==> src/rtl/spi_cfg_pkg.sv <==
// Shared constants, receive-FSM state type and frame helpers for the SPI
// configuration receiver.
package spi_cfg_pkg;

    localparam logic [7:0]  HDR_BYTE  = 8'hA5;
    localparam int unsigned FRAME_LEN = 8;

    localparam logic [7:0] WAVE_SIN = 8'd1;
    localparam logic [7:0] WAVE_SQU = 8'd2;
    localparam logic [7:0] WAVE_TRI = 8'd3;

    typedef enum logic [2:0] {
        ST_IDLE  = 3'd0,
        ST_HDR   = 3'd1,
        ST_BODY  = 3'd2,
        ST_CHK   = 3'd3,
        ST_DRAIN = 3'd4
    } rx_state_t;

    function automatic logic wave_valid(input logic [7:0] wave);
        return (wave == WAVE_SIN) || (wave == WAVE_SQU) || (wave == WAVE_TRI);
    endfunction

endpackage

==> src/rtl/spi_cfg_receiver_if.sv <==
// SPI pin bundle between the STM32 master and the configuration receiver.
interface spi_cfg_receiver_if;

    logic spi_sck;
    logic spi_cs_n;
    logic spi_mosi;
    logic spi_miso;

    modport master (output spi_sck, output spi_cs_n, output spi_mosi, input spi_miso);
    modport slave  (input spi_sck, input spi_cs_n, input spi_mosi, output spi_miso);

endinterface

==> src/rtl/spi_cfg_receiver_chk.sv <==
// Protocol checker: SCK half-period lower bound and strobe exclusivity.
module spi_cfg_receiver_chk #(
    parameter int SCK_MIN_HALF = 3
) (
    input logic clk,
    input logic rst,
    input logic sck_edge,
    input logic cs_n_sync,
    input logic cfg_stb,
    input logic frame_err
);

    logic [7:0] run_r;
    logic       seen_r;

    // Cycles since the previous synchronized SCK edge, saturating.
    always_ff @(posedge clk or posedge rst) begin
        if (rst) begin
            run_r  <= 8'd0;
            seen_r <= 1'b0;
        end else if (sck_edge) begin
            run_r  <= 8'd0;
            seen_r <= 1'b1;
        end else if (run_r != 8'hFF) begin
            run_r <= run_r + 8'd1;
        end
    end

    a_sck_half: assert property (@(posedge clk) disable iff (rst)
        (sck_edge && seen_r && !cs_n_sync) |-> (run_r >= 8'(SCK_MIN_HALF - 1)));

    a_strobe_excl: assert property (@(posedge clk) disable iff (rst)
        !(cfg_stb && frame_err));

endmodule

==> src/rtl/spi_cfg_receiver_pin_sync.sv <==
// Two-flop synchronizer for SCK/CS/MOSI followed by a registered edge detector;
// every output lags its pin by three clk edges.
module spi_pin_sync (
    input  logic clk,
    input  logic rst,
    input  logic sck,
    input  logic cs_n,
    input  logic mosi,
    output logic sck_rise,
    output logic sck_fall,
    output logic cs_rise,
    output logic cs_fall,
    output logic cs_n_sync,
    output logic mosi_sync
);

    logic [1:0] sck_ff_r;
    logic [1:0] cs_ff_r;
    logic [1:0] mosi_ff_r;
    logic       sck_d_r;
    logic       cs_d_r;

    // CS resets to "selected" so that a reset taken mid-frame never fakes a
    // CS fall; the only possible spurious edge is a rise seen while idle.
    always_ff @(posedge clk or posedge rst) begin
        if (rst) begin
            sck_ff_r  <= 2'b00;
            cs_ff_r   <= 2'b00;
            mosi_ff_r <= 2'b00;
            sck_d_r   <= 1'b0;
            cs_d_r    <= 1'b0;
            sck_rise  <= 1'b0;
            sck_fall  <= 1'b0;
            cs_rise   <= 1'b0;
            cs_fall   <= 1'b0;
            cs_n_sync <= 1'b0;
            mosi_sync <= 1'b0;
        end else begin
            sck_ff_r  <= {sck_ff_r[0], sck};
            cs_ff_r   <= {cs_ff_r[0], cs_n};
            mosi_ff_r <= {mosi_ff_r[0], mosi};
            sck_d_r   <= sck_ff_r[1];
            cs_d_r    <= cs_ff_r[1];
            sck_rise  <= sck_ff_r[1] & ~sck_d_r;
            sck_fall  <= ~sck_ff_r[1] & sck_d_r;
            cs_rise   <= cs_ff_r[1] & ~cs_d_r;
            cs_fall   <= ~cs_ff_r[1] & cs_d_r;
            cs_n_sync <= cs_ff_r[1];
            mosi_sync <= mosi_ff_r[1];
        end
    end

endmodule

==> src/rtl/spi_cfg_receiver.sv <==
// SPI slave that receives 8-byte waveform configuration frames, validates
// header/wave/checksum and commits wave, frequency and amplitude atomically.
module spi_cfg_receiver
    import spi_cfg_pkg::*;
#(
    parameter int SCK_MIN_HALF = 3
) (
    input  logic                     clk,
    input  logic                     rst,
    spi_cfg_receiver_if.slave        spi,
    output logic [7:0]               pic_dat,
    output logic [23:0]              fre_dat,
    output logic [15:0]              amp_dat,
    output logic                     SPI_OK,
    output logic                     cfg_stb,
    output logic                     frame_err
);

    localparam logic [2:0] LAST_BODY_IDX = 3'(FRAME_LEN - 2);

    rx_state_t   state_r;
    rx_state_t   state_next;
    logic        sck_rise_s;
    logic        sck_fall_s;
    logic        cs_rise_s;
    logic        cs_fall_s;
    logic        cs_n_sync_s;
    logic        mosi_s;
    logic [2:0]  bit_cnt_r;
    logic [2:0]  byte_cnt_r;
    logic [6:0]  sr_r;
    logic [7:0]  xor_r;
    logic [47:0] shadow_r;
    logic [7:0]  miso_sr_r;
    logic        miso_r;
    logic        last_err_r;
    logic [7:0]  byte_s;
    logic [7:0]  status_s;
    logic        byte_done_s;
    logic        rx_active_s;
    logic        commit_s;
    logic        reject_s;
    logic        capture_s;

    spi_pin_sync u_sync (
        .clk       (clk),
        .rst       (rst),
        .sck       (spi.spi_sck),
        .cs_n      (spi.spi_cs_n),
        .mosi      (spi.spi_mosi),
        .sck_rise  (sck_rise_s),
        .sck_fall  (sck_fall_s),
        .cs_rise   (cs_rise_s),
        .cs_fall   (cs_fall_s),
        .cs_n_sync (cs_n_sync_s),
        .mosi_sync (mosi_s)
    );

    spi_cfg_receiver_chk #(.SCK_MIN_HALF(SCK_MIN_HALF)) u_chk (
        .clk       (clk),
        .rst       (rst),
        .sck_edge  (sck_rise_s | sck_fall_s),
        .cs_n_sync (cs_n_sync_s),
        .cfg_stb   (cfg_stb),
        .frame_err (frame_err)
    );

    assign byte_s      = {sr_r, mosi_s};
    assign byte_done_s = (bit_cnt_r == 3'd7);
    assign rx_active_s = (state_r == ST_HDR) || (state_r == ST_BODY) || (state_r == ST_CHK);
    assign status_s    = {6'b000000, last_err_r, SPI_OK};
    assign spi.spi_miso = miso_r;

    // Receive state register.
    always_ff @(posedge clk or posedge rst) begin
        if (rst) begin
            state_r <= ST_IDLE;
        end else begin
            state_r <= state_next;
        end
    end

    // Next state and frame verdict; CS edges take priority over SCK.
    always_comb begin
        state_next = state_r;
        commit_s   = 1'b0;
        reject_s   = 1'b0;
        capture_s  = 1'b0;
        if (cs_fall_s) begin
            state_next = ST_HDR;
        end else if (cs_rise_s) begin
            state_next = ST_IDLE;
            reject_s   = rx_active_s;
        end else if (sck_rise_s && rx_active_s && byte_done_s) begin
            case (state_r)
                ST_HDR: begin
                    if (byte_s == HDR_BYTE) begin
                        state_next = ST_BODY;
                    end else begin
                        state_next = ST_DRAIN;
                        reject_s   = 1'b1;
                    end
                end
                ST_BODY: begin
                    capture_s = 1'b1;
                    if (byte_cnt_r == LAST_BODY_IDX) begin
                        state_next = ST_CHK;
                    end else begin
                        state_next = ST_BODY;
                    end
                end
                ST_CHK: begin
                    state_next = ST_DRAIN;
                    if ((byte_s == xor_r) && wave_valid(shadow_r[47:40])) begin
                        commit_s = 1'b1;
                    end else begin
                        reject_s = 1'b1;
                    end
                end
                default: begin
                    state_next = state_r;
                end
            endcase
        end else begin
            state_next = state_r;
        end
    end

    // Bit/byte counters, shift register, shadow frame and running XOR.
    always_ff @(posedge clk or posedge rst) begin
        if (rst) begin
            bit_cnt_r  <= 3'd0;
            byte_cnt_r <= 3'd0;
            sr_r       <= 7'd0;
            xor_r      <= 8'd0;
            shadow_r   <= 48'd0;
        end else if (cs_fall_s || cs_rise_s) begin
            bit_cnt_r  <= 3'd0;
            byte_cnt_r <= 3'd0;
            sr_r       <= 7'd0;
            xor_r      <= 8'd0;
            shadow_r   <= 48'd0;
        end else if (sck_rise_s && rx_active_s) begin
            bit_cnt_r <= bit_cnt_r + 3'd1;
            sr_r      <= byte_s[6:0];
            if (byte_done_s) begin
                byte_cnt_r <= byte_cnt_r + 3'd1;
            end
            if (capture_s) begin
                shadow_r <= {shadow_r[39:0], byte_s};
                xor_r    <= xor_r ^ byte_s;
            end
        end
    end

    // Committed configuration, sticky status and one-cycle event strobes.
    always_ff @(posedge clk or posedge rst) begin
        if (rst) begin
            pic_dat    <= WAVE_SIN;
            fre_dat    <= 24'd0;
            amp_dat    <= 16'd0;
            SPI_OK     <= 1'b0;
            cfg_stb    <= 1'b0;
            frame_err  <= 1'b0;
            last_err_r <= 1'b0;
        end else begin
            cfg_stb   <= commit_s;
            frame_err <= reject_s;
            if (commit_s) begin
                pic_dat    <= shadow_r[47:40];
                fre_dat    <= shadow_r[39:16];
                amp_dat    <= shadow_r[15:0];
                SPI_OK     <= 1'b1;
                last_err_r <= 1'b0;
            end else if (reject_s) begin
                last_err_r <= 1'b1;
            end
        end
    end

    // Status readback: MSB appears with CS fall, later bits on SCK falls.
    always_ff @(posedge clk or posedge rst) begin
        if (rst) begin
            miso_sr_r <= 8'd0;
            miso_r    <= 1'b0;
        end else if (cs_fall_s) begin
            miso_r    <= status_s[7];
            miso_sr_r <= {status_s[6:0], 1'b0};
        end else if (cs_n_sync_s) begin
            miso_r    <= 1'b0;
            miso_sr_r <= 8'd0;
        end else if (sck_fall_s) begin
            miso_r    <= miso_sr_r[7];
            miso_sr_r <= {miso_sr_r[6:0], 1'b0};
        end
    end

endmodule

==> src/flat_wrapper.sv <==
// flat-port wrapper written by rule: the top's interface ports become plain ports
module spi_cfg_receiver_flat import spi_cfg_pkg::*;
#(
    parameter int SCK_MIN_HALF = 3
)
  (clk, rst, pic_dat, fre_dat, amp_dat, SPI_OK, cfg_stb, frame_err, spi_spi_sck, spi_spi_cs_n, spi_spi_mosi, spi_spi_miso);
  spi_cfg_receiver_if spi_i ();
  input  logic clk;
  input  logic rst;
  output logic [7:0] pic_dat;
  output logic [23:0] fre_dat;
  output logic [15:0] amp_dat;
  output logic SPI_OK;
  output logic cfg_stb;
  output logic frame_err;
  input wire logic [$bits(spi_i.spi_sck)-1:0] spi_spi_sck;
  input wire logic [$bits(spi_i.spi_cs_n)-1:0] spi_spi_cs_n;
  input wire logic [$bits(spi_i.spi_mosi)-1:0] spi_spi_mosi;
  output wire logic [$bits(spi_i.spi_miso)-1:0] spi_spi_miso;
  assign spi_i.spi_sck = spi_spi_sck;
  assign spi_i.spi_cs_n = spi_spi_cs_n;
  assign spi_i.spi_mosi = spi_spi_mosi;
  assign spi_spi_miso = spi_i.spi_miso;
  spi_cfg_receiver #(.SCK_MIN_HALF(SCK_MIN_HALF)) u_core (.clk(clk), .rst(rst), .spi(spi_i), .pic_dat(pic_dat), .fre_dat(fre_dat), .amp_dat(amp_dat), .SPI_OK(SPI_OK), .cfg_stb(cfg_stb), .frame_err(frame_err));
endmodule
==> config.mk <==
export PLATFORM = asap7
export DESIGN_NAME = spi_cfg_receiver_flat
export DESIGN_NICKNAME = d
export VERILOG_FILES = /design/src/rtl/spi_cfg_pkg.sv /design/src/rtl/spi_cfg_receiver_if.sv /design/src/rtl/spi_cfg_receiver_chk.sv /design/src/rtl/spi_cfg_receiver_pin_sync.sv /design/src/rtl/spi_cfg_receiver.sv /design/src/flat_wrapper.sv
export SDC_FILE = /design/constraint.sdc
export NUM_CORES = 1
export LEC_CHECK = 0
export BUFFER_PORTS_ARGS = -buffer_cell BUFx2_ASAP7_75t_R
export CAP_MARGIN = 10
export CORE_AREA = 1 1 13.9 14.1
export CORNER = TC
export CTS_CLUSTER_DIAMETER = 40
export DETAILED_ROUTE_END_ITERATION = 7
export DIE_AREA = 0 0 14.9 15.1
export GPL_ROUTABILITY_DRIVEN = 0
export PLACE_DENSITY = 0.88
export SLEW_MARGIN = 20
export SYNTH_ARGS = -nofsm -noshare
export SYNTH_HDL_FRONTEND = slang
export SYNTH_HIERARCHICAL = 1
export SYNTH_MINIMUM_KEEP_SIZE = 0
export SYNTH_SLANG_ARGS = --single-unit
==> constraint.sdc <==
# times in ps, capacitances in fF
create_clock -name clk -period 1554 [get_ports clk]
set_clock_uncertainty 20 [all_clocks]
set_input_delay 310.8 -clock clk [delete_from_list [all_inputs] [get_ports clk]]
set_output_delay 310.8 -clock clk [all_outputs]
set_load 5 [all_outputs]
---- Yosys cells after proc, flatten, opt, wreduce, memory -nomap -nowiden ----
Cells that the tools add are included.
storage, ports and cells
  register bits after elaboration ......... 146
  input bits .............................. 5
  output and inout bits ................... 52
  word-level logic and storage cells ...... 106
operators by class
  add/subtract/negate cells ............... 2
  equal/unequal tests ..................... 10
  mux-type cells .......................... 42
  bitwise logic cells ..................... 9
  reductions and logical operators ........ 18
operators by type and width
  operator                                             number
  two-way mux 48 bit                                   3
  two-way mux 8 bit                                    6
  two-way mux 3 bit                                    9
  two-way mux 1 bit                                    20
  equality test 8 x 2 -> 1 bit, second input constant  2
  two-way mux 7 bit                                    2
  one-hot mux 3 bit (3 select lines)                   1
  equality test 8 x 1 -> 1 bit, second input constant  1
  equality test 8 bit                                  1
  equality test 8 bit, second input constant           1
  nonzero test 2 bit                                   4
  bitwise XOR 8 bit                                    1
  adder 3 x 1 -> 3 bit, second input constant          2
  equality test 3 x 2 -> 1 bit, second input constant  2
  equality test 3 bit, second input constant           2
  AND reduction 2 bit                                  3
  nonzero test 3 bit                                   2
  logical OR 1 bit                                     5
  nonzero test 5 bit                                   1
  bitwise AND 1 bit                                    4
  inverter 1 bit                                       4
  equality test 3 x 1 -> 1 bit, second input constant  1
  logical AND 1 bit                                    3
  one-hot mux 1 bit (2 select lines)                   1

---- Longest topological paths before layout ----
Gate-level depths: netlist of the first run.
  depth in word-level cells ............... 11
  gate-level depth with buffers ........... 9
  depth with buffers taken out ............ 6

---- Hierarchy ----
Netlist of the first run, hierarchy kept.
by module, submodules not included
  module            times used  cells an instance  area each (um2)  sequential area each (um2)
  spi_cfg_receiver  1           515                87.626           50.039
  spi_pin_sync      1           31                 6.196            4.928

---- Least setup slack after synthesis of the first run ----
No wires, ideal clock.
  path kind ............................... flip-flop to output port
  start ................................... register u_core.SPI_OK
  end ..................................... output SPI_OK
  arrival time ............................ 93.5 ps
  required time ........................... 1223.2 ps
  setup slack ............................. 1129.7 ps
  stages on the path, launching flop included .. 2
  path buffers ............................ 0
  path through ............................ DFFASRHQNx1 -> INVx1
RTL lines
  element                   RTL line                 text
  start: declaration        spi_cfg_receiver.sv:14   output logic SPI_OK,
  start signal: assignment  spi_cfg_receiver.sv:162  SPI_OK <= 1'b0;
  start signal: assignment  spi_cfg_receiver.sv:173  SPI_OK <= 1'b1;
  end: declaration          flat_wrapper.sv:13       output logic SPI_OK;
No word-level cell between the ends.

---- Worst setup path in the final report of the first run ----
  start ................................... register u_core.SPI_OK
  end ..................................... output SPI_OK
No word-level cell between the ends.

==> impl_metrics.json, run 1 <==
{
  "seq_area_frac_synth_pct": 58.6,
  "first_pass_iters": 4,
  "crit_slowest_cell": "DFFASRHQNx1",
  "dieHeight_microns": 15.1,
  "floorplan.initialDensity_pct": 56.3,
  "cts_tree": "built",
  "ant_nets": 0,
  "r2r_slack_ps": 1080,
  "overflow": 0,
  "cpPeakStageDelay_ps": 64,
  "fin_crit_ps": 531,
  "yosys.area.top_type_share_pct": 58.6,
  "via_count": 5805,
  "cts_buffer_depth": 2,
  "p_leak_nw": 76.2,
  "clk_latency_ps": 88,
  "htree_levels": 4,
  "power_density_nw_per_um2": 1700,
  "timing.fmax_mhz": 1880,
  "remaining_drc_errors": 0,
  "ys_top_cells_by_area": "DFFASRHQNx1 (59%), OAI22x1 (6.8%), AOI21x1 (5.6%)",
  "preCtsSetupSlack_ps": 970,
  "area_growth_pct": 18.2,
  "instances_no_fill": 846,
  "clkSinkCount": 145,
  "startpoint": "u_core/SPI_OK$_DFFE_PP0P_",
  "pin_count": 57,
  "crit_required_ps": 1223,
  "syn_inst": 546,
  "cts_setup_buffers": 0,
  "min_path_type": "reg -> reg",
  "cts_hold_buffers": 0,
  "drtIter0Drc": 260,
  "startpoint_type": "register",
  "hp-start": "u_core/u_sync/mosi_ff_r[0]$_DFF_PP0_",
  "setup_viol_count_final": 0,
  "die_area_sq_um": 225,
  "slew_headroom_pct": 35.3,
  "critPathMaxFanout": 2,
  "cp.buffers_inverters": 2,
  "cp_top_family": "flip-flops",
  "dpl.hpwl_microns": 1070,
  "dp.cells": 812,
  "grt_start_max_net_pins": 83,
  "outcome": "complete, no violations",
  "synth_area_per_cell_sq_um": 0.172,
  "rows": 48,
  "die_w_microns": 14.9,
  "drt_wl_total_microns": 1610,
  "fin_crit_sh_pct": 34.1,
  "mostFrequentLayoutCells": "DFFASRHQNx1 (145), TIEHIx1 (145), INVx1 (84), BUFx2 (60)",
  "setup-tns-final_ps": 0,
  "fillers": 721,
  "root_buffer": "BUFx4",
  "grt_pass1_wl_microns": 2650,
  "wl_per_cell_microns": 1.91,
  "clkTransAtPathRegs_ps": 15,
  "maxCapViolCount": 0,
  "worst_pin_slew_ps": 207,
  "grt_pass1_vias": 5357,
  "synth_area_sq_um": 93.8,
  "layout-drive-gt1-share_pct": 27.5,
  "timing.rr.start": "u_core/u_sync/cs_fall$_DFF_PP0_",
  "cts-buffers-inserted": 17,
  "cts_resized": 0,
  "diodes": 0,
  "worstSetupPathType": "reg -> out",
  "slew_viol_final": 0,
  "ys_seq_elements": 145,
  "hold_viol_final": 0,
  "coreArea_sq_um": 167,
  "yosys_warnings": 34,
  "synth.distinct_cells": 30,
  "postLayoutSetupSlackWorst_ps": 1023,
  "post_drt_via_cell_ratio": 6.86,
  "grt_usage_pct": 9.04,
  "vdd_drop_max_v": 0.000753,
  "arrival_ps": 200,
  "crit_chain": "INVx1 > BUFx2",
  "rsz0062_at_grt": "false",
  "fin_nets": 744,
  "io_buffers": 56,
  "synth_largest_area_cell": "DFFASRHQNx1",
  "critPathCaptureType": "output pin"
}
==> final cells by class <==
class,instances,area [sq um],area share (%)
Clock inverter,2,0.160,0.145
Tie cell,145,6.34,5.72
Tap cell,96,2.80,2.52
Timing Repair Buffer,65,5.74,5.18
Sequential cell,145,55.0,49.6
Multi-Input combinational cell,277,31.9,28.7
Inverter,88,4.01,3.62
Clock buffer,28,5.00,4.51
==> cells by family (layout without fill, tap and decap cells) <==
logic type	count (synthesis)	in the layout	synth area share [%]
other cells	2	145	0.0932
simple gates	89	89	8.89
xor+xnor	23	23	3.93
flops	145	145	58.6
buf+inv	122	183	7.37
compound gates	165	165	21.1
==> power breakdown <==
group          switching, mW  internal [mW]
Combinational         0.0103        0.00549
Sequential           0.00222         0.0660
Clock                 0.0393         0.0651
Total                 0.0518          0.137
==> per-layer routing <==
metal  track usage, %  vias to the layer above  routed length (microns)
M7                  0                        -                        0
M4               2.65                       53                      161
M1                  -                     2048                        -
M3               19.4                      416                      883
M6                  0                        0                        0
M2               19.5                     3288                      526
M5               2.63                        0                       43
==> worst register-to-register path: cells and delay by family, from the launching register on <==
kind / cells / stage delay [ps]
buf+inv: 3 / 175
simple gates: 3 / 153
flops: 1 / 55
compound gates: 1 / 45
==> path summary, 6_finish.rpt <==
kind                                                        endpoint  cells past startpoint
worst max-delay path                                          SPI_OK                      2
worst min-delay path            u_core/u_sync/mosi_ff_r[1]$_DFF_PP0_                      1
worst max register to register        u_core/fre_dat[22]$_DFFE_PP0P_                      7
worst min register to register  u_core/u_sync/mosi_ff_r[1]$_DFF_PP0_                      1
max in group asynchronous              u_core/pic_dat[0]$_DFFE_PP1P_                      4
min in group asynchronous              u_core/state_r[0]$_DFFE_PP0P_                      2
==> synth_stat cells <==
| library cell | number |
|---|---|
| DFFASRHQNx1 | 145 |
| AND2x4 | 3 |
| XNOR2x2 | 13 |
| NAND3x1 | 1 |
| BUFx6f | 1 |
| OR2x2 | 2 |
| BUFx3 | 13 |
| OA211x2 | 18 |
| OA21x2 | 45 |
| OAI21x1 | 7 |
| OR3x1 | 12 |
| TIEHIx1 | 2 |
| AND5x1 | 3 |
| OR4x1 | 6 |
| AO21x1 | 5 |
| INVx1 | 85 |
| OA31x2 | 1 |
| NOR2x1 | 11 |
| BUFx2 | 19 |
| OAI22x1 | 44 |
| BUFx12f | 1 |
| AND3x1 | 13 |
| XOR2x2 | 10 |
| NAND2x1 | 20 |
| AOI21x1 | 45 |
| AND2x2 | 13 |
| INVx4 | 3 |
| NOR2x2 | 1 |
| OR5x1 | 1 |
| AND4x1 | 3 |
==> per-stage QoR <==
stage	hold slack, ps	power [mW]	area [sq um]	util [%]
6_report	21.8	0.188	111	66.6
5_1_grt	23.2	0.193	111	66.6
4_1_cts	23.4	0.188	110	65.8
3_5_place_dp	27.7	0.0840	105	62.7
3_3_place_gp	26.7	0.0837	105	62.7
2_1_floorplan	26.6	0.0828	100	-
==> sequential cells by signal, indices dropped and copies added, names as in the netlist, 2 cells and up <==
name                     cells
u_core/amp_dat              16
u_core/bit_cnt_r             3
u_core/byte_cnt_r            3
u_core/fre_dat              24
u_core/miso_sr_r             7
u_core/pic_dat               8
u_core/shadow_r             48
u_core/sr_r                  7
u_core/state_r               3
u_core/u_sync/cs_ff_r        2
u_core/u_sync/mosi_ff_r      2
u_core/u_sync/sck_ff_r       2
u_core/xor_r                 8
Note: power is estimated with default switching activity, not from simulation.
==> run 2, diff against run 1 <==
--- a/config.mk
+++ b/config.mk
@@ -5,15 +5,16 @@
 export SDC_FILE = /design/constraint.sdc
 export NUM_CORES = 1
 export LEC_CHECK = 0
+export ABC_AREA = 1
 export BUFFER_PORTS_ARGS = -buffer_cell BUFx2_ASAP7_75t_R
 export CAP_MARGIN = 10
-export CORE_AREA = 1 1 13.9 14.1
+export CORE_AREA = 1 1 13.8 14
 export CORNER = TC
 export CTS_CLUSTER_DIAMETER = 40
 export DETAILED_ROUTE_END_ITERATION = 7
-export DIE_AREA = 0 0 14.9 15.1
+export DIE_AREA = 0 0 14.8 15
 export GPL_ROUTABILITY_DRIVEN = 0
-export PLACE_DENSITY = 0.88
+export PLACE_DENSITY = 0.89
 export SLEW_MARGIN = 20
 export SYNTH_ARGS = -nofsm -noshare
 export SYNTH_HDL_FRONTEND = slang
==> constraint.sdc (replaced) <==
# times in ps, capacitances in fF
create_clock -name clk -period 550 [get_ports clk]
set_clock_uncertainty 20 [all_clocks]
set_input_delay 110 -clock clk [delete_from_list [all_inputs] [get_ports clk]]
set_output_delay 110 -clock clk [all_outputs]
set_load 5 [all_outputs]
==> impl_metrics.json, run 2 <==
{
  "drtIter0Drc": 166,
  "vdd_drop_max_v": 0.00180,
  "dieHeight_microns": 15,
  "diodes": 0,
  "ys_top_cells_by_area": "DFFASRHQNx1 (59%), OAI21x1 (7.1%), AO22x1 (7.0%)",
  "synth_flop_cell": "DFFASRHQNx1",
  "rsz0062_at_grt": "false",
  "drt_wl_total_microns": 1490,
  "rows": 47,
  "reg_top3": "u_core/shadow_r (48), u_core/fre_dat (24), u_core/amp_dat (16)",
  "clk_latency_ps": 83,
  "slew_headroom_pct": 27.1,
  "synth_most_common_cell": "DFFASRHQNx1",
  "multi_input_area_sq_um": 28.4,
  "timing.fmax_mhz": 2380,
  "yosys.area.top_type_share_pct": 58.9,
  "die_area_sq_um": 222,
  "utilization_pct": 67.7,
  "clkSinkCount": 145,
  "yosys_warnings": 34,
  "max_flop_register": "u_core/shadow_r",
  "startpoint_type": "register",
  "synth_area_sq_um": 93.3,
  "cts_hold_buffers": 0,
  "htree_levels": 4,
  "grt_pass1_vias": 5112,
  "worst_pin_slew_ps": 233,
  "fin_crit_sh_pct": 76.4,
  "critPathCaptureType": "register",
  "p_leak_nw": 74.6,
  "p_sw_uw": 153,
  "grt_usage_pct": 8.67,
  "mostFrequentLayoutCells": "DFFASRHQNx1 (145), TIEHIx1 (145), INVx1 (142), OAI21x1 (57)",
  "coreArea_sq_um": 162,
  "cts-buffers-inserted": 17,
  "seq_area_frac_synth_pct": 58.9,
  "synth_area_per_cell_sq_um": 0.159,
  "overflow": 0,
  "maxCapViolCount": 0,
  "min_path_type": "in -> reg",
  "power_density_nw_per_um2": 4660,
  "synth_largest_area_cell": "DFFASRHQNx1",
  "seqPwrFrac_pct": 36.1,
  "cts_buffer_depth": 2,
  "first_pass_iters": 4,
  "ant_nets": 0,
  "grt_start_max_net_pins": 101,
  "swShare_pct": 29.9,
  "ys_async_sr_fraction_pct": 100,
  "remaining_drc_errors": 0,
  "via_count": 5553,
  "floorplan.initialDensity_pct": 57.7,
  "hold_viol_final": 0,
  "outcome": "complete, no violations",
  "p_comb_share_pct": 6.1,
  "syn_inst": 585,
  "largest_register_ffs": 48,
  "seq_area_sq_um": 55.0,
  "ys_seq_elements": 145,
  "setup_viol_count_final": 0,
  "fin_crit_ps": 420,
  "wl_per_cell_microns": 1.66,
  "io_buffers": 56,
  "post_drt_via_cell_ratio": 6.20,
  "clkTransAtPathRegs_ps": 15,
  "clock_power_share_pct": 57.8,
  "synthTopCellsByCount": "DFFASRHQNx1 (145), INVx1 (143), OAI21x1 (57)",
  "rr_worst_depth": 10,
  "grt_pass1_wl_microns": 2460,
  "layout-drive-gt1-share_pct": 16.9,
  "slew_viol_final": 0,
  "pin_count": 57,
  "critPathMaxFanout": 30,
  "worstSetupPathType": "reg -> reg",
  "setup-tns-final_ps": 0,
  "worstHoldPathCells": 1,
  "root_buffer": "BUFx4",
  "cts_setup_buffers": 0,
  "cts_resized": 0,
  "fillers": 725,
  "dpl.hpwl_microns": 1070,
  "arrival_ps": 461,
  "crit_required_ps": 591,
  "die_w_microns": 14.8,
  "internal_power_uw": 357,
  "area_growth_pct": 17.3,
  "synth.distinct_cells": 32,
  "cts_tree": "built",
  "fin_nets": 793
}
-- run 2: changes by cell type after synthesis, moves of 9 or more --
cell / before / now
INVx1: 85 / 143
BUFx2: 19 / 9
AOI21x1: 45 / 3
OAI21x1: 7 / 57
OA21x2: 45 / 4
AO21x1: 5 / 16
XNOR2x2: 13 / 4
NAND2x1: 20 / 56
BUFx3: 13 / 3
OAI22x1: 44 / 1
AO22x1: 0 / 50
OA211x2: 18 / 1
-- run 2: final timing paths --
check | start | endpoint | slack [ps]
setup / recovery | u_core/state_r[1]$_DFFE_PP0P_ | u_core/amp_dat[9]$_DFFE_PP0P_ | 130
hold / removal | spi_spi_mosi | u_core/u_sync/mosi_ff_r[0]$_DFF_PP0_ | 7
setup reg to reg | u_core/state_r[1]$_DFFE_PP0P_ | u_core/amp_dat[9]$_DFFE_PP0P_ | 130
hold reg to reg | u_core/u_sync/cs_ff_r[0]$_DFF_PP0_ | u_core/u_sync/cs_ff_r[1]$_DFF_PP0_ | 24
max in group asynchronous | rst | u_core/sr_r[2]$_DFFE_PP0P_ | 336
min in group asynchronous | rst | u_core/last_err_r$_DFFE_PP0P_ | 25
-- run 2: kinds of logic after synthesis --
group / count (synthesis) / share of synthesized area (%)
other: 2 / 0.0938
buffers and inverters: 173 / 10.5
AND/OR/NAND/NOR: 124 / 12.2
AO/OA/AOI/OAI: 133 / 16.9
XOR/XNOR: 8 / 1.38
flip-flops: 145 / 58.9
-- run 2: critical path: stages (launching register included) --
cell,delay [ps]
DFFASRHQNx1,72
INVx2,16
OA21x2,28
NAND2x2,19
NOR2x2,25
NAND2x2,24
INVx2,14
AND3x2,81
BUFx6f,54
NAND2x1,20
OAI21x1,12
-- run 2: through the flow --
stage	setup slack [ps]	power [mW]	instance area [sq um]	hold WS, ps	instances
6_report	130	0.510	109	7.23	895
3_5_place_dp	134	0.219	104	27.9	863
5_1_grt	116	0.524	109	1.42	895
4_1_cts	135	0.511	109	4.80	895
3_3_place_gp	142	0.218	104	26.7	863
2_1_floorplan	168	0.215	99.6	26.6	728
-- run 2: final cells by class --
cell class / count / area share, %
Clock inverter: 10 / 0.813
Clock buffer: 22 / 3.93
Multi-Input combinational cell: 265 / 26.0
Tie cell: 145 / 5.79
Timing Repair Buffer: 63 / 4.50
Inverter: 151 / 6.25
Tap cell: 94 / 2.50
Sequential cell: 145 / 50.2
-- run 2: layer usage --
layer / part of all wire [%] / vias to the layer above / wire (microns) / global-route usage (%)
M1: - / 2076 / - / -
M2: 32 / 3096 / 482 / 18.9
M3: 55 / 332 / 822 / 18.3
M4: 10 / 49 / 151 / 2.65
M5: 2.2 / 0 / 33 / 2.65
M6: 0 / 0 / 0 / 0
M7: 0 / - / 0 / 0
-- run 2: power groups by stage --
stage / Combinational [mW] / Sequential (mW) / Clock (mW)
5_1_grt: 0.0332 / 0.184 / 0.306
3_5_place_dp: 0.0303 / 0.188 / 0
3_3_place_gp: 0.0301 / 0.188 / 0
4_1_cts: 0.0305 / 0.184 / 0.296
2_1_floorplan: 0.0268 / 0.188 / 0
6_report: 0.0310 / 0.184 / 0.295
==> run 3, diff against run 2 <==
==> constraint.sdc (replaced) <==
# times in ps, capacitances in fF
create_clock -name clk -period 440 [get_ports clk]
set_clock_uncertainty 20 [all_clocks]
set_input_delay 88 -clock clk [delete_from_list [all_inputs] [get_ports clk]]
set_output_delay 88 -clock clk [all_outputs]
set_load 5 [all_outputs]
==> impl_metrics.json, run 3 (synthesis results as in run 2) <==
{
  "via_count": 5587,
  "outcome": "complete, no violations",
  "fillers": 705,
  "reg_top3": "u_core/shadow_r (48), u_core/fre_dat (24), u_core/amp_dat (16)",
  "critPathMaxFanout": 31,
  "preCtsSetupSlack_ps": 56.0,
  "clkSinkCount": 145,
  "cts_tree": "built",
  "crit_required_ps": 480,
  "die_area_sq_um": 222,
  "pin_count": 57,
  "die_w_microns": 14.8,
  "slew_headroom_pct": 53.2,
  "multi_input_area_sq_um": 28.4,
  "area_growth_pct": 18.5,
  "rsz0062_at_grt": "false",
  "cpPeakStageDelay_ps": 72,
  "clkTransAtPathRegs_ps": 16,
  "remaining_drc_errors": 0,
  "ant_nets": 0,
  "setup_viol_count_final": 0,
  "fin_nets": 804,
  "fin_crit_sh_pct": 89.6,
  "io_buffers": 56,
  "grt_start_max_net_pins": 49,
  "diodes": 0,
  "htree_levels": 4,
  "post_drt_via_cell_ratio": 6.17,
  "fin_crit_ps": 394,
  "cts-buffers-inserted": 17,
  "m4_length_microns": 167,
  "cts_buffer_depth": 2,
  "root_buffer": "BUFx4",
  "max_flop_register": "u_core/shadow_r",
  "wl_m3_microns": 821,
  "mostFrequentLayoutCells": "DFFASRHQNx1 (145), TIEHIx1 (145), INVx1 (142), BUFx2 (65), OAI21x1 (57)",
  "power_density_nw_per_um2": 5890,
  "startpoint_type": "register",
  "wl_per_cell_microns": 1.64,
  "utilization_pct": 68.3,
  "clk_latency_ps": 85,
  "vdd_drop_max_v": 0.00242,
  "critPathCaptureType": "register",
  "seq_area_sq_um": 55.0,
  "min_path_type": "in -> async",
  "overflow": 0,
  "cp_top_family": "simple AND/OR/NAND/NOR gates",
  "m2Wirelength_microns": 476,
  "floorplan.initialDensity_pct": 57.7,
  "dpl.hpwl_microns": 1080,
  "drtIter0Drc": 148,
  "grt_usage_pct": 8.69,
  "slew_viol_final": 0,
  "cp.buffers_inverters": 3,
  "layout-drive-gt1-share_pct": 18.0,
  "arrival_ps": 435,
  "grt_pass1_wl_microns": 2460,
  "maxCapViolCount": 0,
  "setup-tns-final_ps": 0,
  "largest_register_ffs": 48,
  "dieHeight_microns": 15,
  "grt_pass1_vias": 5133,
  "rows": 47,
  "postLayoutSetupSlackWorst_ps": 45.7,
  "first_pass_iters": 4,
  "crit_chain": "INVx2 > OA21x2 > NAND2x2 > NOR2x2 > NAND2x2 > INVx2 > AND3x2 > BUFx6f > NAND2x1 > OAI21x1",
  "timing.fmax_mhz": 2540,
  "worstSetupPathType": "reg -> reg",
  "worst_pin_slew_ps": 150,
  "coreArea_sq_um": 162,
  "hold_viol_final": 0,
  "crit_slowest_cell": "DFFASRHQNx1",
  "p_leak_nw": 76.1,
  "drt_wl_total_microns": 1490
}
## run 3: changes by cell type in the layout (fill, tap and decap cells not counted)
cell and change:
BUFx6f +2, BUFx8 -1, BUFx2 +9, INVx3 -2, BUFx3 +4, BUFx10 +2, INVx5 -3
## run 3: stage by stage
step	total power, mW	hold WS (ps)	area [sq um]	std cells
2_1_floorplan	0.269	26.6	99.6	728
3_3_place_gp	0.274	26.7	105	868
3_5_place_dp	0.274	28.8	105	868
4_1_cts	0.653	1.62	110	903
5_1_grt	0.671	8.21	111	906
6_report	0.651	10.5	111	906
## run 3: layout make-up
type	count	area share, %
repair buffers	74	5.25
inverters	151	6.19
multi-input cells	265	25.7
clock buffers	27	4.48
well taps	94	2.48
tie cells	145	5.74
clock inverters	5	0.396
flip-flops and latches	145	49.7
## run 3: worst paths after layout
kind | from | depth (start not counted) | end | slack, ps
setup / recovery | u_core/state_r[1]$_DFFE_PP0P_ | 10 | u_core/amp_dat[6]$_DFFE_PP0P_ | 46
min in group clk | spi_spi_sck | 3 | u_core/u_sync/sck_ff_r[0]$_DFF_PP0_ | 18
hold reg to reg | u_core/u_sync/cs_ff_r[0]$_DFF_PP0_ | 1 | u_core/u_sync/cs_ff_r[1]$_DFF_PP0_ | 23
max in group asynchronous | rst | 3 | u_core/fre_dat[4]$_DFFE_PP0P_ | 269
hold / removal | rst | 2 | u_core/u_sync/cs_n_sync$_DFF_PP0_ | 11
setup reg to reg | u_core/state_r[1]$_DFFE_PP0P_ | 10 | u_core/amp_dat[6]$_DFFE_PP0P_ | 46
## run 3: routing by layer
layer / GRT usage, % / part of all wire (%) / up-vias
M6: 0 / 0 / 0
M3: 18.6 / 55 / 356
M4: 3.12 / 11 / 41
M5: 1.86 / 1.6 / 0
M1: - / - / 2098
M2: 18.9 / 32 / 3092
M7: 0 / 0 / -
## run 3: worst reg2reg max path, stage by stage (launching register included)
cell and delay [ps]:
DFFASRHQNx1 72, INVx2 16, OA21x2 28, NAND2x2 18, NOR2x2 26, NAND2x2 25
INVx2 13, AND3x2 57, BUFx6f 46, NAND2x1 37, OAI21x1 11
## run 3: what timing repair did
action                                 4_1_cts  5_1_grt
hold buffers                                 3        3
endpoints found under the hold margin        3        3
setup buffers                                0        0
gates resized for setup                      0        0
## run 3: power breakdown
part	internal [mW]	leakage [nW]	switching [mW]	total [mW]
sequential	0.227	20.9	0.00297	0.230
combinational	0.00946	47.4	0.0308	0.0403
clock	0.233	7.76	0.147	0.380
